**config.mk**
```make
export PLATFORM = asap7
export DESIGN_NAME = deser_align
export DESIGN_NICKNAME = d
export VERILOG_FILES = /design/src/rtl/deser_align.sv
export SDC_FILE = /design/constraint.sdc
export NUM_CORES = 1
export LEC_CHECK = 0
export BUFFER_PORTS_ARGS = -buffer_cell BUFx2_ASAP7_75t_R
export CAP_MARGIN = 20
export CORE_MARGIN = 1
export CORE_UTILIZATION = 50
export CORNER = TC
export CTS_BUF_LIST = BUFx4_ASAP7_75t_R BUFx8_ASAP7_75t_R
export DETAILED_ROUTE_END_ITERATION = 16
export PLACE_DENSITY = 0.71
export SYNTH_ARGS = -nofsm -noshare
export SYNTH_HDL_FRONTEND = slang
export SYNTH_SLANG_ARGS = --single-unit
```
**constraint.sdc**
```tcl
# times in ps, capacitances in fF
create_clock -name clk -period 412 [get_ports clk]
set_input_delay 20.6 -clock clk [delete_from_list [all_inputs] [get_ports clk]]
set_output_delay 20.6 -clock clk [all_outputs]
set_load 0.5 [all_outputs]
```
**src/rtl/deser_align.sv**
```systemverilog
// ============================================================================
// Module      : deser_align
// Description : Serial-to-parallel receiver with K28.5 comma word alignment
//               and lock qualification. Optional build macro
//               DESER_ALIGN_TMR_EN triplicates state, phase and lock_cnt.
// Revision    : 1.0 - initial release
// ============================================================================
`default_nettype none

module deser_align #(
  parameter int LOCK_COMMAS = 4
) (
  input  logic       clk,
  input  logic       rst,
  input  logic       in,
  output logic [9:0] data_out,
  output logic       data_valid,
  output logic       is_comma,
  output logic       locked,
  output logic       realign
);

  typedef enum logic [1:0] {
    HUNT   = 2'd0,
    CHECK  = 2'd1,
    LOCKED = 2'd2
  } state_t;

  localparam logic [9:0] c_K285_NEG = 10'h0FA;
  localparam logic [9:0] c_K285_POS = 10'h305;
  localparam logic [3:0] c_LOCK_CNT = 4'(LOCK_COMMAS);
  localparam state_t     c_ACQ_STATE = (LOCK_COMMAS == 1) ? LOCKED : CHECK;

  logic [9:0] r_sr;
  state_t     w_state;
  state_t     w_state_nxt;
  logic [3:0] w_phase;
  logic [3:0] w_phase_nxt;
  logic [3:0] w_lock_cnt;
  logic [3:0] w_lock_cnt_nxt;
  logic       w_comma;
  logic       w_boundary;
  logic       w_realign_nxt;

  assign w_comma    = (r_sr == c_K285_NEG) || (r_sr == c_K285_POS);
  assign w_boundary = (w_phase == 4'd0);

  always_comb begin
    w_state_nxt    = w_state;
    w_phase_nxt    = (w_phase == 4'd9) ? 4'd0 : w_phase + 4'd1;
    w_lock_cnt_nxt = w_lock_cnt;
    w_realign_nxt  = 1'b0;
    case (w_state)
      HUNT: begin
        if (w_comma) begin
          w_phase_nxt    = 4'd1;
          w_lock_cnt_nxt = 4'd1;
          w_realign_nxt  = 1'b1;
          w_state_nxt    = c_ACQ_STATE;
        end
      end
      CHECK, LOCKED: begin
        // A comma off the current boundary restarts acquisition on the new alignment
        if (w_comma && !w_boundary) begin
          w_phase_nxt    = 4'd1;
          w_lock_cnt_nxt = 4'd1;
          w_realign_nxt  = 1'b1;
          w_state_nxt    = c_ACQ_STATE;
        end else if ((w_state == CHECK) && w_boundary && w_comma) begin
          if (w_lock_cnt >= c_LOCK_CNT - 4'd1) begin
            w_lock_cnt_nxt = c_LOCK_CNT;
            w_state_nxt    = LOCKED;
          end else begin
            w_lock_cnt_nxt = w_lock_cnt + 4'd1;
          end
        end
      end
      default: w_state_nxt = HUNT;
    endcase
  end

`ifdef DESER_ALIGN_TMR_EN
  logic [1:0] r_state_a, r_state_b, r_state_c;
  logic [3:0] r_phase_a, r_phase_b, r_phase_c;
  logic [3:0] r_lock_cnt_a, r_lock_cnt_b, r_lock_cnt_c;

  always_ff @(posedge clk) begin
    if (rst) begin
      r_state_a    <= HUNT;
      r_state_b    <= HUNT;
      r_state_c    <= HUNT;
      r_phase_a    <= 4'd0;
      r_phase_b    <= 4'd0;
      r_phase_c    <= 4'd0;
      r_lock_cnt_a <= 4'd0;
      r_lock_cnt_b <= 4'd0;
      r_lock_cnt_c <= 4'd0;
    end else begin
      r_state_a    <= w_state_nxt;
      r_state_b    <= w_state_nxt;
      r_state_c    <= w_state_nxt;
      r_phase_a    <= w_phase_nxt;
      r_phase_b    <= w_phase_nxt;
      r_phase_c    <= w_phase_nxt;
      r_lock_cnt_a <= w_lock_cnt_nxt;
      r_lock_cnt_b <= w_lock_cnt_nxt;
      r_lock_cnt_c <= w_lock_cnt_nxt;
    end
  end

  assign w_state    = state_t'((r_state_a & r_state_b) | (r_state_b & r_state_c) |
                               (r_state_a & r_state_c));
  assign w_phase    = (r_phase_a & r_phase_b) | (r_phase_b & r_phase_c) |
                      (r_phase_a & r_phase_c);
  assign w_lock_cnt = (r_lock_cnt_a & r_lock_cnt_b) | (r_lock_cnt_b & r_lock_cnt_c) |
                      (r_lock_cnt_a & r_lock_cnt_c);
`else
  state_t     r_state;
  logic [3:0] r_phase;
  logic [3:0] r_lock_cnt;

  always_ff @(posedge clk) begin
    if (rst) begin
      r_state    <= HUNT;
      r_phase    <= 4'd0;
      r_lock_cnt <= 4'd0;
    end else begin
      r_state    <= w_state_nxt;
      r_phase    <= w_phase_nxt;
      r_lock_cnt <= w_lock_cnt_nxt;
    end
  end

  assign w_state    = r_state;
  assign w_phase    = r_phase;
  assign w_lock_cnt = r_lock_cnt;
`endif

  always_ff @(posedge clk) begin
    if (rst) begin
      r_sr       <= 10'd0;
      data_out   <= 10'd0;
      data_valid <= 1'b0;
      is_comma   <= 1'b0;
      locked     <= 1'b0;
      realign    <= 1'b0;
    end else begin
      r_sr       <= {r_sr[8:0], in};
      realign    <= w_realign_nxt;
      locked     <= (w_state_nxt == LOCKED);
      data_valid <= 1'b0;
      if ((w_state == LOCKED) && w_boundary) begin
        data_out   <= r_sr;
        is_comma   <= w_comma;
        data_valid <= 1'b1;
      end
    end
  end

endmodule

`default_nettype wire

```
* Yosys cells after proc, flatten, opt, wreduce, memory -nomap -nowiden
Cells that the tools add are included.
W data, S select, Z words.
** Word-level totals
- Flip-flop bits (word level) :: 34
- Input port bits :: 3
- Logic and storage cells :: 49
** Cells by class
- $lt $le $gt $ge :: 1
- Muxes and demuxes :: 18
- Equality and inequality tests :: 8
- Add/subtract/negate cells :: 2
- Reduce and logical (&&, ||, !) cells :: 11
** Operator list (count)
- $mux W4 :: 7
- $pmux W4 S2 :: 2
- $eq A10 B10 Y1 const B :: 1
- $eq A10 B8 Y1 const B :: 1
- $add A4 B1 Y4 const B :: 2
- $mux W2 :: 4
- $eq A2 B2 Y1 const B :: 2
- $eq A4 B4 Y1 const B :: 1
- $ge A4 B2 Y1 const B :: 1
- $logic_and A1 B1 Y1 :: 4
- $logic_not A4 Y1 :: 1
- $pmux W2 S2 :: 1
- $mux W1 :: 3
- $ne A3 B3 Y1 const B :: 1
- $reduce_and A3 Y1 :: 1
- $eq A2 B1 Y1 const B :: 1
- $logic_not A2 Y1 :: 1
- $ne A2 B2 Y1 const B :: 1
- $pmux W1 S2 :: 1
- $reduce_bool A2 Y1 :: 1
- $reduce_or A2 Y1 :: 1
- $logic_not A1 Y1 :: 1
- $logic_or A1 B1 Y1 :: 1

* Logic depth before layout (Yosys ltp)
Gate-level depths: netlist (run 1).
- Word-level depth :: 7
- Mapped depth :: 5
- Depth with buffers taken out :: 5

* Worst setup path after synthesis (run 1)
Ideal clock, no wire load.
- Path type :: reg2reg
- Start point :: register r_sr[8]
- End point :: register r_lock_cnt[2]
- Path slack :: 170.7 ps
- Setup time :: 20.1 ps
- Arrival time :: 221.1 ps
- Clock period less this slack :: 241.3 ps
- Path buffers :: 0
- Cell stages (with the launch flop) :: 6
- Data required time :: 391.9 ps
- Path through :: DFFHQNx1 > NOR2x1 > AND5x1 > AO22x2 > AND4x1 > OA211x2
** On the way
- Cells in the longest elaborated chain, start to end :: 5
** Ends and longest elaborated chain
- from (decl) :: line 34 : logic [9:0] r_sr;
- from (signal assigned) :: line 148 : r_sr <= {r_sr[8:0], in};
- $eq A10 B8 Y1 / $eq A10 B10 Y1 (equally long branches) :: line 45 : assign w_comma = (r_sr == c_K285_NEG) || (r_sr == c_K285_POS);
- $logic_or A1 B1 Y1 (*) :: line 45
- $logic_and A1 B1 Y1, on equally long branches :: line 64, 69
- $ne A3 B3 Y1 (no source line) / $mux W4 (equally long branches)
- $reduce_and A3 Y1 (no source line) / $pmux W4 S2 (equally long branches)
- to (signal assigned) :: line 130 : r_lock_cnt <= w_lock_cnt_nxt;
- to (decl) :: line 120 : logic [3:0] r_lock_cnt;
Every way passes the cells marked *; elsewhere a longest branch is shown, timed or not.
A chain may end at the register's enable or synchronous reset.

* Worst setup path after layout (run 1)
Ends and elaborated chain as after synthesis.

==> run_results.csv, run 1 <==
group,metric,value,unit
status,run_status,"finished, final reports clean",
power_and_ir_drop,cellLeakagePower,20.16,nW
synthesis,synth_simple_gate_area_share,23.65,%
floorplanning,io_pins,17,
worst_setup_path,crit_cells,5,
timing,fin_worst_skew,3.516,ps
layout,layout_commonest_cell,"DFFHQNx1_ASAP7_75t_R",
floorplanning,die_height,8.241,µm
timing,slew_violations,0,
layout,fin_area,22.34,µm²
synthesis,synth_adder_area_share,0.6737,%
worst_hold_path,holdPathStages,2,
timing,tightestPinTransition,95.73,ps
global_routing,globalRouteOverflowTotal,0,
timing,fmaxAchievable,4.060,GHz
layout,drive_above_1_share,33.54,%
worst_setup_path,category_of_the_worst_setup_path_capture_point,"flop",
worst_setup_path,critical_path_required,456,ps
run,number_of_max_capacitance_violations_reported,0,
synthesis,ys_seq_area_share,47.90,%
floorplanning,coreArea,36.89,µm²
synthesis,synth-warning-count,1,
global_routing,pin_count_of_the_biggest_net_entering_global_routing,24,
worst_setup_path,worstPathBufferInverterCount,0,
timing,rsz_0062_raised_after_global_routing,"false",
clocking,clkSlewWorstSetupHoldPaths,21,ps
timing,finalCritPeriodShare,59.78,%
clocking,cts.root.buffer_cell,"BUFx4_ASAP7_75t_R",
worst_setup_path,timing.critical_path.cells,"NOR2x1 -> AND5x1 -> AO22x2 -> AND4x1 -> OA211x2",
routing,routed_wire_length_per_instance,1.351,µm
routing,route.final.wire_length,281,µm
placed_design,postPlaceCellArea,21.45,µm²
synthesis,netlist_instances,144,
synthesis,ys_seq_elements,32,
placed_design,portBuffers,16,
worst_setup_path,crit_arrival,291,ps
routing,detail_route.drc_violations,0,
routing,routed-via-count,1211,
routing,number_of_detailed_route_iterations_in_the_first_pass,2,
worst_setup_path,critical_path.max_stage_delay,70,ps
floorplanning,die_area,67.91,µm²
worst_hold_path,hold_path_class,"input pin to flop",
clocking,ctsHtreeMaxLevel,2,
floorplanning,floorplan.rows,22,
power_and_ir_drop,ir_worst_vdd,1765,µV
layout,layout_common_cells,"32 x DFFHQNx1_ASAP7_75t_R, 25 x INVx1_ASAP7_75t_R, 18 x BUFx2_ASAP7_75t_R",
worst_setup_path,worst_path_max_delay_cell,"DFFHQNx1_ASAP7_75t_R",
clocking,tritoncts,"done",
worst_setup_path,r2r_slack,166,ps
synthesis,synthesis.area_per_instance,0.1353,µm²
clocking,clock-sinks,32,
synthesis,main_combinational_cell_family_by_area_after_synthesis,"simple AND/OR/NAND/NOR gates",
worst_setup_path,worst_r2r_endpoint,"r_lock_cnt[2]",
routing,postRouteAntennaNets,0,
power_and_ir_drop,powerDensity,7189,mW/mm²
layout,post-route-util,60.55,%
synthesis,synth_compound_gate_area_share,18.86,%
worst_hold_path,hold_path.startpoint,"rst",
clocking,clk_latency,55,ps
layout,layout-area-overhead-vs-synth,14.67,%
synthesis,synth_cell_type_count,26,
worst_setup_path,critPathKind,"flop to flop",
clocking,tritoncts.num_buffers,5,
placed_design,detailedPlace.worstSlack,162.0,ps
timing,final.setup.worst_slack,165.7,ps
timing,final-setup-viol-count,0,
global_routing,grt_pass1_vias,1140,
timing,min_period,246.3,ps
layout,finalNetCount,166,
floorplanning,die_width,8.241,µm
global_routing,globalRouteTotalUtil,5.693,%
global_routing,grt_pass1_wl,485,µm
placed_design,dp.final_hpwl,206.3,µm
routing,avgViaCountPerCell,5.822,
worst_hold_path,holdPathEnd,"r_sr[3]",
worst_setup_path,critPathMaxFanout,7,
worst_setup_path,ff2ff_path_depth,5,
power_and_ir_drop,power,160.6,µW
clocking,clock_path_buffers,2,
timing,setup_total_negative_slack,0,ps
synthesis,mappedNetlistArea,19.48,µm²
timing,timing.slew.headroom,70.08,%
floorplanning,floorplan.initialDensity,52.81,%
routing,first_iter_violations,18,
clocking,post_cts_resize_count,0,
placed_design,place_congestion,0.4673,
synthesis,syn_nets,147,
layout,num_antenna_cells,0,
worst_setup_path,startpoint_type,"flop",
synthesis,synth-xor-area-share,0.8234,%
worst_setup_path,reg2reg_from,"r_sr[8]",
worst_setup_path,timing.critical_path.max_delay_family,"simple AND/OR/NAND/NOR gates",
timing,final_hold_viol_count,0,
-- how the worst max path moves through the flow --
stage | from | end | slack, ps
2_1_floorplan | r_sr[8] | r_lock_cnt[2] | 171
5_1_grt | r_sr[8] | r_lock_cnt[2] | 160
3_5_place_dp | r_sr[8] | r_lock_cnt[2] | 162
6_report | r_sr[8] | r_lock_cnt[2] | 166
3_3_place_gp | r_sr[8] | r_lock_cnt[2] | 166
4_1_cts | r_sr[8] | r_lock_cnt[2] | 166
-- area by class of cell --
type | count | area, µm²
multi-input cells | 81 | 8.573
clock inverters | 2 | 0.1312
inverters | 25 | 1.094
clock buffers | 6 | 0.6124
repair buffers | 18 | 1.312
fillers | 194 | 14.55
flip-flops and latches | 32 | 9.331
well taps | 44 | 1.283
-- kinds of logic after synthesis --
logic type | after synthesis
compound gates | 30
xor+xnor | 1
fa+ha+maj | 1
buf+inv | 31
flops | 32
simple gates | 49
-- metrics by stage --
stage / instances / hold WS (ps)
2_1_floorplan: 144 / 26.65
3_3_place_gp: 198 / 43.70
3_5_place_dp: 198 / 43.82
4_1_cts: 207 / 0.03837
5_1_grt: 208 / 3.826
6_report: 208 / 1.814
-- where the power goes --
| part | internal, mW | switching [mW] | total [mW] | leakage (nW) |
|---|---|---|---|---|
| clock network | 0.0277 | 0.0315 | 0.0592 | 0.844 |
| registers | 0.0927 | 0.00140 | 0.0941 | 7.03 |
| logic | 0.00280 | 0.00448 | 0.00729 | 12.3 |
| total | 0.123 | 0.0374 | 0.161 | 20.2 |
-- synthesized netlist by cell type --
cell / instances / area share (%)
MAJx2_ASAP7_75t_R: 1 / 0.67
BUFx2_ASAP7_75t_R: 5 / 1.9
AND4x2_ASAP7_75t_R: 3 / 1.8
AO21x1_ASAP7_75t_R: 2 / 0.90
DFFHQNx1_ASAP7_75t_R: 32 / 48
AND5x1_ASAP7_75t_R: 2 / 1.2
INVx1_ASAP7_75t_R: 25 / 5.6
AOI21x1_ASAP7_75t_R: 3 / 1.8
BUFx4f_ASAP7_75t_R: 1 / 0.60
AND3x4_ASAP7_75t_R: 1 / 1.0
OA21x2_ASAP7_75t_R: 4 / 2.1
AND3x1_ASAP7_75t_R: 2 / 0.90
AOI221x1_ASAP7_75t_R: 1 / 1.0
NOR2x1_ASAP7_75t_R: 16 / 7.2
OA211x2_ASAP7_75t_R: 14 / 8.4
AO22x2_ASAP7_75t_R: 1 / 0.75
XNOR2x2_ASAP7_75t_R: 1 / 0.82
AOI211x1_ASAP7_75t_R: 2 / 1.8
AND2x2_ASAP7_75t_R: 3 / 1.3
NAND2x1_ASAP7_75t_R: 13 / 5.8
OR4x1_ASAP7_75t_R: 2 / 1.0
AOI22x1_ASAP7_75t_R: 1 / 0.75
OAI21x1_ASAP7_75t_R: 1 / 0.60
OA22x2_ASAP7_75t_R: 1 / 0.75
OR3x1_ASAP7_75t_R: 5 / 2.2
AND4x1_ASAP7_75t_R: 2 / 1.0
-- layer usage --
| metal | wire length [µm] | GRT usage, % |
|---|---|---|
| M7 | 0 | 0 |
| M6 | 0 | 0 |
| M5 | 11 | 2.255 |
| M4 | 22 | 3.010 |
| M3 | 131 | 10.37 |
| M2 | 116 | 12.40 |
-- flip-flops by register name, indices dropped and copies added, names as in the netlist --
| name | count |
|---|---|
| r_sr | 10 |
| r_lock_cnt | 3 |
| data_valid | 1 |
| r_state | 2 |
| is_comma | 1 |
| data_out | 10 |
| realign | 1 |
| r_phase | 4 |
-- repair_timing --
item | 4_1_cts | 5_1_grt
endpoints found under the hold margin | 1 | 1
hold buffers | 1 | 1
setup buffers | 0 | 0
(Power assumes the default switching activity.)
==> run 2, diff against run 1 <==
PLACE_DENSITY = 0.74   (was 0.71)
clock period = 219 ps   (was 412 ps; I/O delays follow)
==> run 2 against run 1 <==
The flow now finishes with violations (negative setup slack). Clock skew is 0.86 ps lower. Register-to-register slack worse by 170 ps. Cell area is 12% higher.
==> run_results.csv, run 2 (same netlist as run 1, synthesis figures left out) <==
group,metric,value,unit
worst_setup_path,critPathKind,"flop to flop",
timing,fin_worst_skew,2.656,ps
layout,layout_common_cells,"32 x DFFHQNx1_ASAP7_75t_R, 28 x BUFx3_ASAP7_75t_R, 25 x INVx1_ASAP7_75t_R",
routing,detail_route.drc_violations,0,
routing,avgViaCountPerCell,5.655,
timing,tightestPinTransition,88.34,ps
worst_setup_path,worst_path_max_delay_cell,"DFFHQNx1_ASAP7_75t_R",
global_routing,globalRouteTotalUtil,6.773,%
layout,layout_commonest_cell,"DFFHQNx1_ASAP7_75t_R",
run,number_of_max_capacitance_violations_reported,0,
clocking,clkSlewWorstSetupHoldPaths,19,ps
floorplanning,floorplan.rows,22,
floorplanning,floorplan.initialDensity,52.81,%
timing,hold_ws,3.434,ps
timing,finalCritPeriodShare,103.3,%
floorplanning,die_height,8.241,µm
placed_design,portBuffers,16,
routing,routed-via-count,1346,
worst_setup_path,worstPathBufferInverterCount,1,
floorplanning,coreArea,36.89,µm²
status,violations_in_the_final_reports,"negative setup slack",
layout,fill_cells,205,
worst_setup_path,startpoint_type,"flop",
clocking,clk_latency,53,ps
worst_hold_path,hold_path_class,"input pin to flop",
global_routing,grt_pass1_vias,1310,
timing,min_period,226.3,ps
timing,final_hold_viol_count,0,
routing,route.final.wire_length,328,µm
floorplanning,die_width,8.241,µm
placed_design,detailedPlace.worstSlack,-10.78,ps
clocking,clock_path_buffers,2,
layout,multi_input_logic_area,8.748,µm²
clocking,ctsHtreeMaxLevel,2,
placed_design,place_congestion,0.4591,
layout,drive_above_1_share,44.85,%
worst_setup_path,critical_path.max_stage_delay,61,ps
timing,slew_violations,0,
worst_setup_path,timing.critical_path.cells,"OR4x1 -> NOR2x1 -> AO22x2 -> AND4x1 -> BUFx3 -> AOI221x1",
placed_design,postPlaceCellArea,23.11,µm²
worst_setup_path,critical_path_required,264,ps
layout,finalNetCount,197,
timing,final.setup.worst_slack,-7.304,ps
routing,first_iter_violations,41,
worst_setup_path,category_of_the_worst_setup_path_capture_point,"flop",
clocking,clock-sinks,32,
timing,fmaxAchievable,4.419,GHz
placed_design,dp.final_hpwl,224,µm
timing,setup_total_negative_slack,-27.96,ps
layout,post-route-util,67.87,%
routing,number_of_detailed_route_iterations_in_the_first_pass,3,
floorplanning,io_pins,17,
routing,routed_wire_length_per_instance,1.378,µm
timing,timing.slew.headroom,72.39,%
power_and_ir_drop,cellLeakagePower,25.77,nW
worst_setup_path,critPathMaxFanout,4,
layout,fin_area,25.03,µm²
layout,leading_registers_by_flop_count,"data_out: 10 flops, r_sr: 10 flops, r_phase: 4 flops",
clocking,tritoncts.num_buffers,5,
floorplanning,die_area,67.91,µm²
routing,postRouteAntennaNets,0,
clocking,tritoncts,"done",
global_routing,pin_count_of_the_biggest_net_entering_global_routing,17,
status,run_status,"finished with violations",
power_and_ir_drop,ir_worst_vdd,4043,µV
layout,ff_latch_area,9.331,µm²
layout,layout-area-overhead-vs-synth,28.52,%
worst_setup_path,crit_arrival,272,ps
power_and_ir_drop,powerDensity,12010,mW/mm²
timing,rsz_0062_raised_after_global_routing,"true",
global_routing,globalRouteOverflowTotal,0,
global_routing,grt_pass1_wl,575,µm
clocking,cts.root.buffer_cell,"BUFx4_ASAP7_75t_R",
timing,final-setup-viol-count,6,
layout,num_antenna_cells,0,
worst_setup_path,timing.critical_path.max_delay_family,"simple AND/OR/NAND/NOR gates",
-- run 2: changes by cell type in the layout (fill, tap and decap cells not counted) --
cell,delta
BUFx2_ASAP7_75t_R,+2
NAND2x1_ASAP7_75t_R,-1
NAND2x2_ASAP7_75t_R,+1
INVx3_ASAP7_75t_R,-1
AO21x1_ASAP7_75t_R,-1
BUFx3_ASAP7_75t_R,+28
AO21x2_ASAP7_75t_R,+1
AND3x2_ASAP7_75t_R,+1
-- run 2: final cells by class --
class                           instances  share of cell area [%]
Sequential cell                        32                   37.27
Multi-Input combinational cell         82                   34.94
Timing Repair Buffer                   48                   15.61
Tap cell                               44                   5.125
Inverter                               25                   4.368
Clock buffer                            6                   2.446
Clock inverter                          1                  0.2330
-- run 2: timing repair --
action / in CTS / in global routing
hold endpoints to repair: 5 / 0
gates cloned: 1 / 0
pin swaps: 5 / 3
hold buffers: 4 / 0
setup buffers: 6 / 3
endpoints found under the setup margin: 19 / 8
resized for setup: 0 / 2
-- run 2: worst paths after layout --
path | slack (ps) | endpoint | from | cells past startpoint
max | -7 | r_lock_cnt[0] | r_sr[6] | 6
min | 3 | r_state[0] | rst | 4
max reg2reg | -7 | r_lock_cnt[0] | r_sr[6] | 6
min reg2reg | 61 | r_lock_cnt[1] | r_lock_cnt[1] | 1
-- run 2: per-stage QoR --
stage          instances  total power, mW
2_1_floorplan        144           0.1958
3_3_place_gp         217           0.1994
3_5_place_dp         217           0.1999
4_1_cts              235           0.3019
5_1_grt              238           0.3086
6_report             238           0.3007
-- run 2: power by group --
part	switching (mW)	internal, mW	total (mW)
Sequential	0.00137	0.175	0.176
Clock	0.0540	0.0504	0.104
Combinational	0.0111	0.00917	0.0203
-- run 2: layer usage --
layer	vias up	wire length (µm)	global-route usage, %
M7	-	0	0
M6	0	0	0
M5	0	12	2.448
M4	19	25	3.010
M3	60	159	12.88
M2	686	131	14.83
M1	581	-	-
-- run 2: tightest hold or removal path, cell delays in order --
cell and delay (ps):
BUFx2_ASAP7_75t_R 13, BUFx2_ASAP7_75t_R 21, OR3x1_ASAP7_75t_R 17, AOI211x1_ASAP7_75t_R 9
==> run 3, diff against run 2 <==
CAP_MARGIN = not set   (was 20)
CORE_UTILIZATION = 45   (was 50)
PLACE_DENSITY = 0.68   (was 0.74)
==> run 3 against run 2 <==
The flow still finishes with violations (negative setup slack). Non-clock buffer count unchanged. Combinational power increased by 5%. Clock-buffer cell count is the same. Cell area unchanged. Clock power grew 6%. Setup slack got worse by 5.3 ps. Register-to-register slack got worse by 5 ps. Critical path depth stayed put. Utilization fell by 8.7 points. Critical path type unchanged. Critical endpoint unchanged. Largest cell class unchanged. Largest power group unchanged.
==> run_results.csv, run 3 (same netlist as run 1, synthesis figures left out) <==
group,metric,value,unit
routing,detail_route.drc_violations,0,
routing,routed-via-count,1357,
routing,routed_wire_length_per_instance,1.335,µm
status,violations_in_the_final_reports,"negative setup slack",
timing,final-setup-viol-count,17,
layout,fill_cells,229,
timing,finalCritPeriodShare,105.7,%
timing,timing.slew.headroom,70.72,%
clocking,clkSlewWorstSetupHoldPaths,21,ps
layout,layout-area-overhead-vs-synth,28.52,%
floorplanning,floorplan.rows,24,
timing,min_period,231.6,ps
global_routing,globalRouteTotalUtil,5.623,%
timing,final.setup.worst_slack,-12.58,ps
timing,fin_worst_skew,3.655,ps
layout,layout_common_cells,"32 x DFFHQNx1_ASAP7_75t_R, 27 x BUFx3_ASAP7_75t_R, 25 x INVx1_ASAP7_75t_R",
layout,drive_above_1_share,43.81,%
clocking,clock-sinks,32,
clocking,clock_path_buffers,2,
routing,first_iter_violations,19,
worst_setup_path,r2r_slack,-13,ps
status,run_status,"finished with violations",
timing,final_hold_viol_count,0,
power_and_ir_drop,cellLeakagePower,25.14,nW
timing,hold_ws,7.103,ps
timing,setup_total_negative_slack,-95.13,ps
placed_design,place_congestion,0.5173,
timing,rsz_0062_raised_after_global_routing,"true",
global_routing,grt_pass1_vias,1323,
worst_setup_path,critical_path_required,265,ps
routing,wl_m4,19,µm
worst_setup_path,startpoint_type,"flop",
layout,finish.cell_count_without_fillers,242,
routing,m2Wirelength,129,µm
floorplanning,die_height,8.579,µm
placed_design,postPlaceCellArea,23.40,µm²
worst_hold_path,hold_path_class,"input pin to flop",
layout,ff_latch_area,9.331,µm²
worst_setup_path,crit_arrival,278,ps
worst_setup_path,critPathKind,"flop to flop",
clocking,ctsHtreeMaxLevel,2,
power_and_ir_drop,ir_worst_vdd,3008,µV
layout,fin_area,25.03,µm²
floorplanning,io_pins,17,
placed_design,detailedPlace.worstSlack,-11.60,ps
power_and_ir_drop,powerDensity,12270,mW/mm²
floorplanning,coreArea,42.34,µm²
layout,finalNetCount,196,
routing,dr_wl_m3,160,µm
clocking,tritoncts.num_buffers,5,
layout,leading_registers_by_flop_count,"data_out: 10 flops, r_sr: 10 flops, r_phase: 4 flops",
layout,layout_commonest_cell,"DFFHQNx1_ASAP7_75t_R",
timing,slew_violations,0,
timing,fmaxAchievable,4.318,GHz
layout,num_antenna_cells,0,
clocking,cts.root.buffer_cell,"BUFx4_ASAP7_75t_R",
global_routing,pin_count_of_the_biggest_net_entering_global_routing,24,
global_routing,grt_pass1_wl,534,µm
clocking,tritoncts,"done",
routing,number_of_detailed_route_iterations_in_the_first_pass,2,
layout,post-route-util,59.13,%
placed_design,dp.final_hpwl,230.8,µm
power_and_ir_drop,power,307.2,µW
placed_design,portBuffers,16,
routing,postRouteAntennaNets,0,
floorplanning,die_width,8.579,µm
floorplanning,floorplan.initialDensity,46.01,%
clocking,clk_latency,55,ps
routing,route.final.wire_length,323,µm
global_routing,globalRouteOverflowTotal,0,
routing,avgViaCountPerCell,5.607,
worst_setup_path,category_of_the_worst_setup_path_capture_point,"flop",
run,number_of_max_capacitance_violations_reported,0,
worst_setup_path,critPathMaxFanout,4,
floorplanning,die_area,73.60,µm²
timing,tightestPinTransition,93.68,ps
placed_design,place.detailed.instances,223,
layout,multi_input_logic_area,8.573,µm²
## run 3: report_power, final
| part | leakage (nW) | internal (mW) | switching (mW) |
|---|---|---|---|
| clock | 0.844 | 0.0522 | 0.0577 |
| sequential | 7.03 | 0.174 | 0.00163 |
| combinational | 17.3 | 0.0103 | 0.0110 |
| total | 25.1 | 0.237 | 0.0703 |
## run 3: cell type report
cell class | instances | area share, %
sequential | 32 | 37.27
multi-input combinational | 81 | 34.25
timing repair buffer | 48 | 15.55
tap | 48 | 5.591
inverter | 25 | 4.368
clock buffer | 6 | 2.446
clock inverter | 2 | 0.5242
## run 3: routing by layer
metal  part of all wire [%]  global-route usage [%]  vias up
M1                        -                       -      578
M2                       40                   10.58      717
M3                       50                   11.35       41
M4                      5.9                   2.633       21
M5                      4.0                   2.874        0
M6                        0                       0        0
M7                        0                       0        -
## run 3: final timing paths
kind	cells after the start	to	from
max	6	r_lock_cnt[0]	r_sr[5]
min	4	r_sr[0]	in
max reg2reg	6	r_lock_cnt[0]	r_sr[5]
min reg2reg	1	r_lock_cnt[1]	r_lock_cnt[1]
## run 3: worst max-delay path, stage by stage, from the launching register on
cell and delay [ps]:
DFFHQNx1_ASAP7_75t_R 64, OR4x1_ASAP7_75t_R 42, NOR2x1_ASAP7_75t_R 17, AO22x2_ASAP7_75t_R 29, AND4x1_ASAP7_75t_R 36, BUFx3_ASAP7_75t_R 20, AOI221x1_ASAP7_75t_R 15
## run 3: timing repair
action                                  in CTS  in global routing
resized for setup                            0                  0
hold buffers                                 5                  0
pin swaps                                   10                  4
endpoints found under the hold margin        4                  0
endpoints found under the setup margin      19                 19
setup buffers                                5                  1
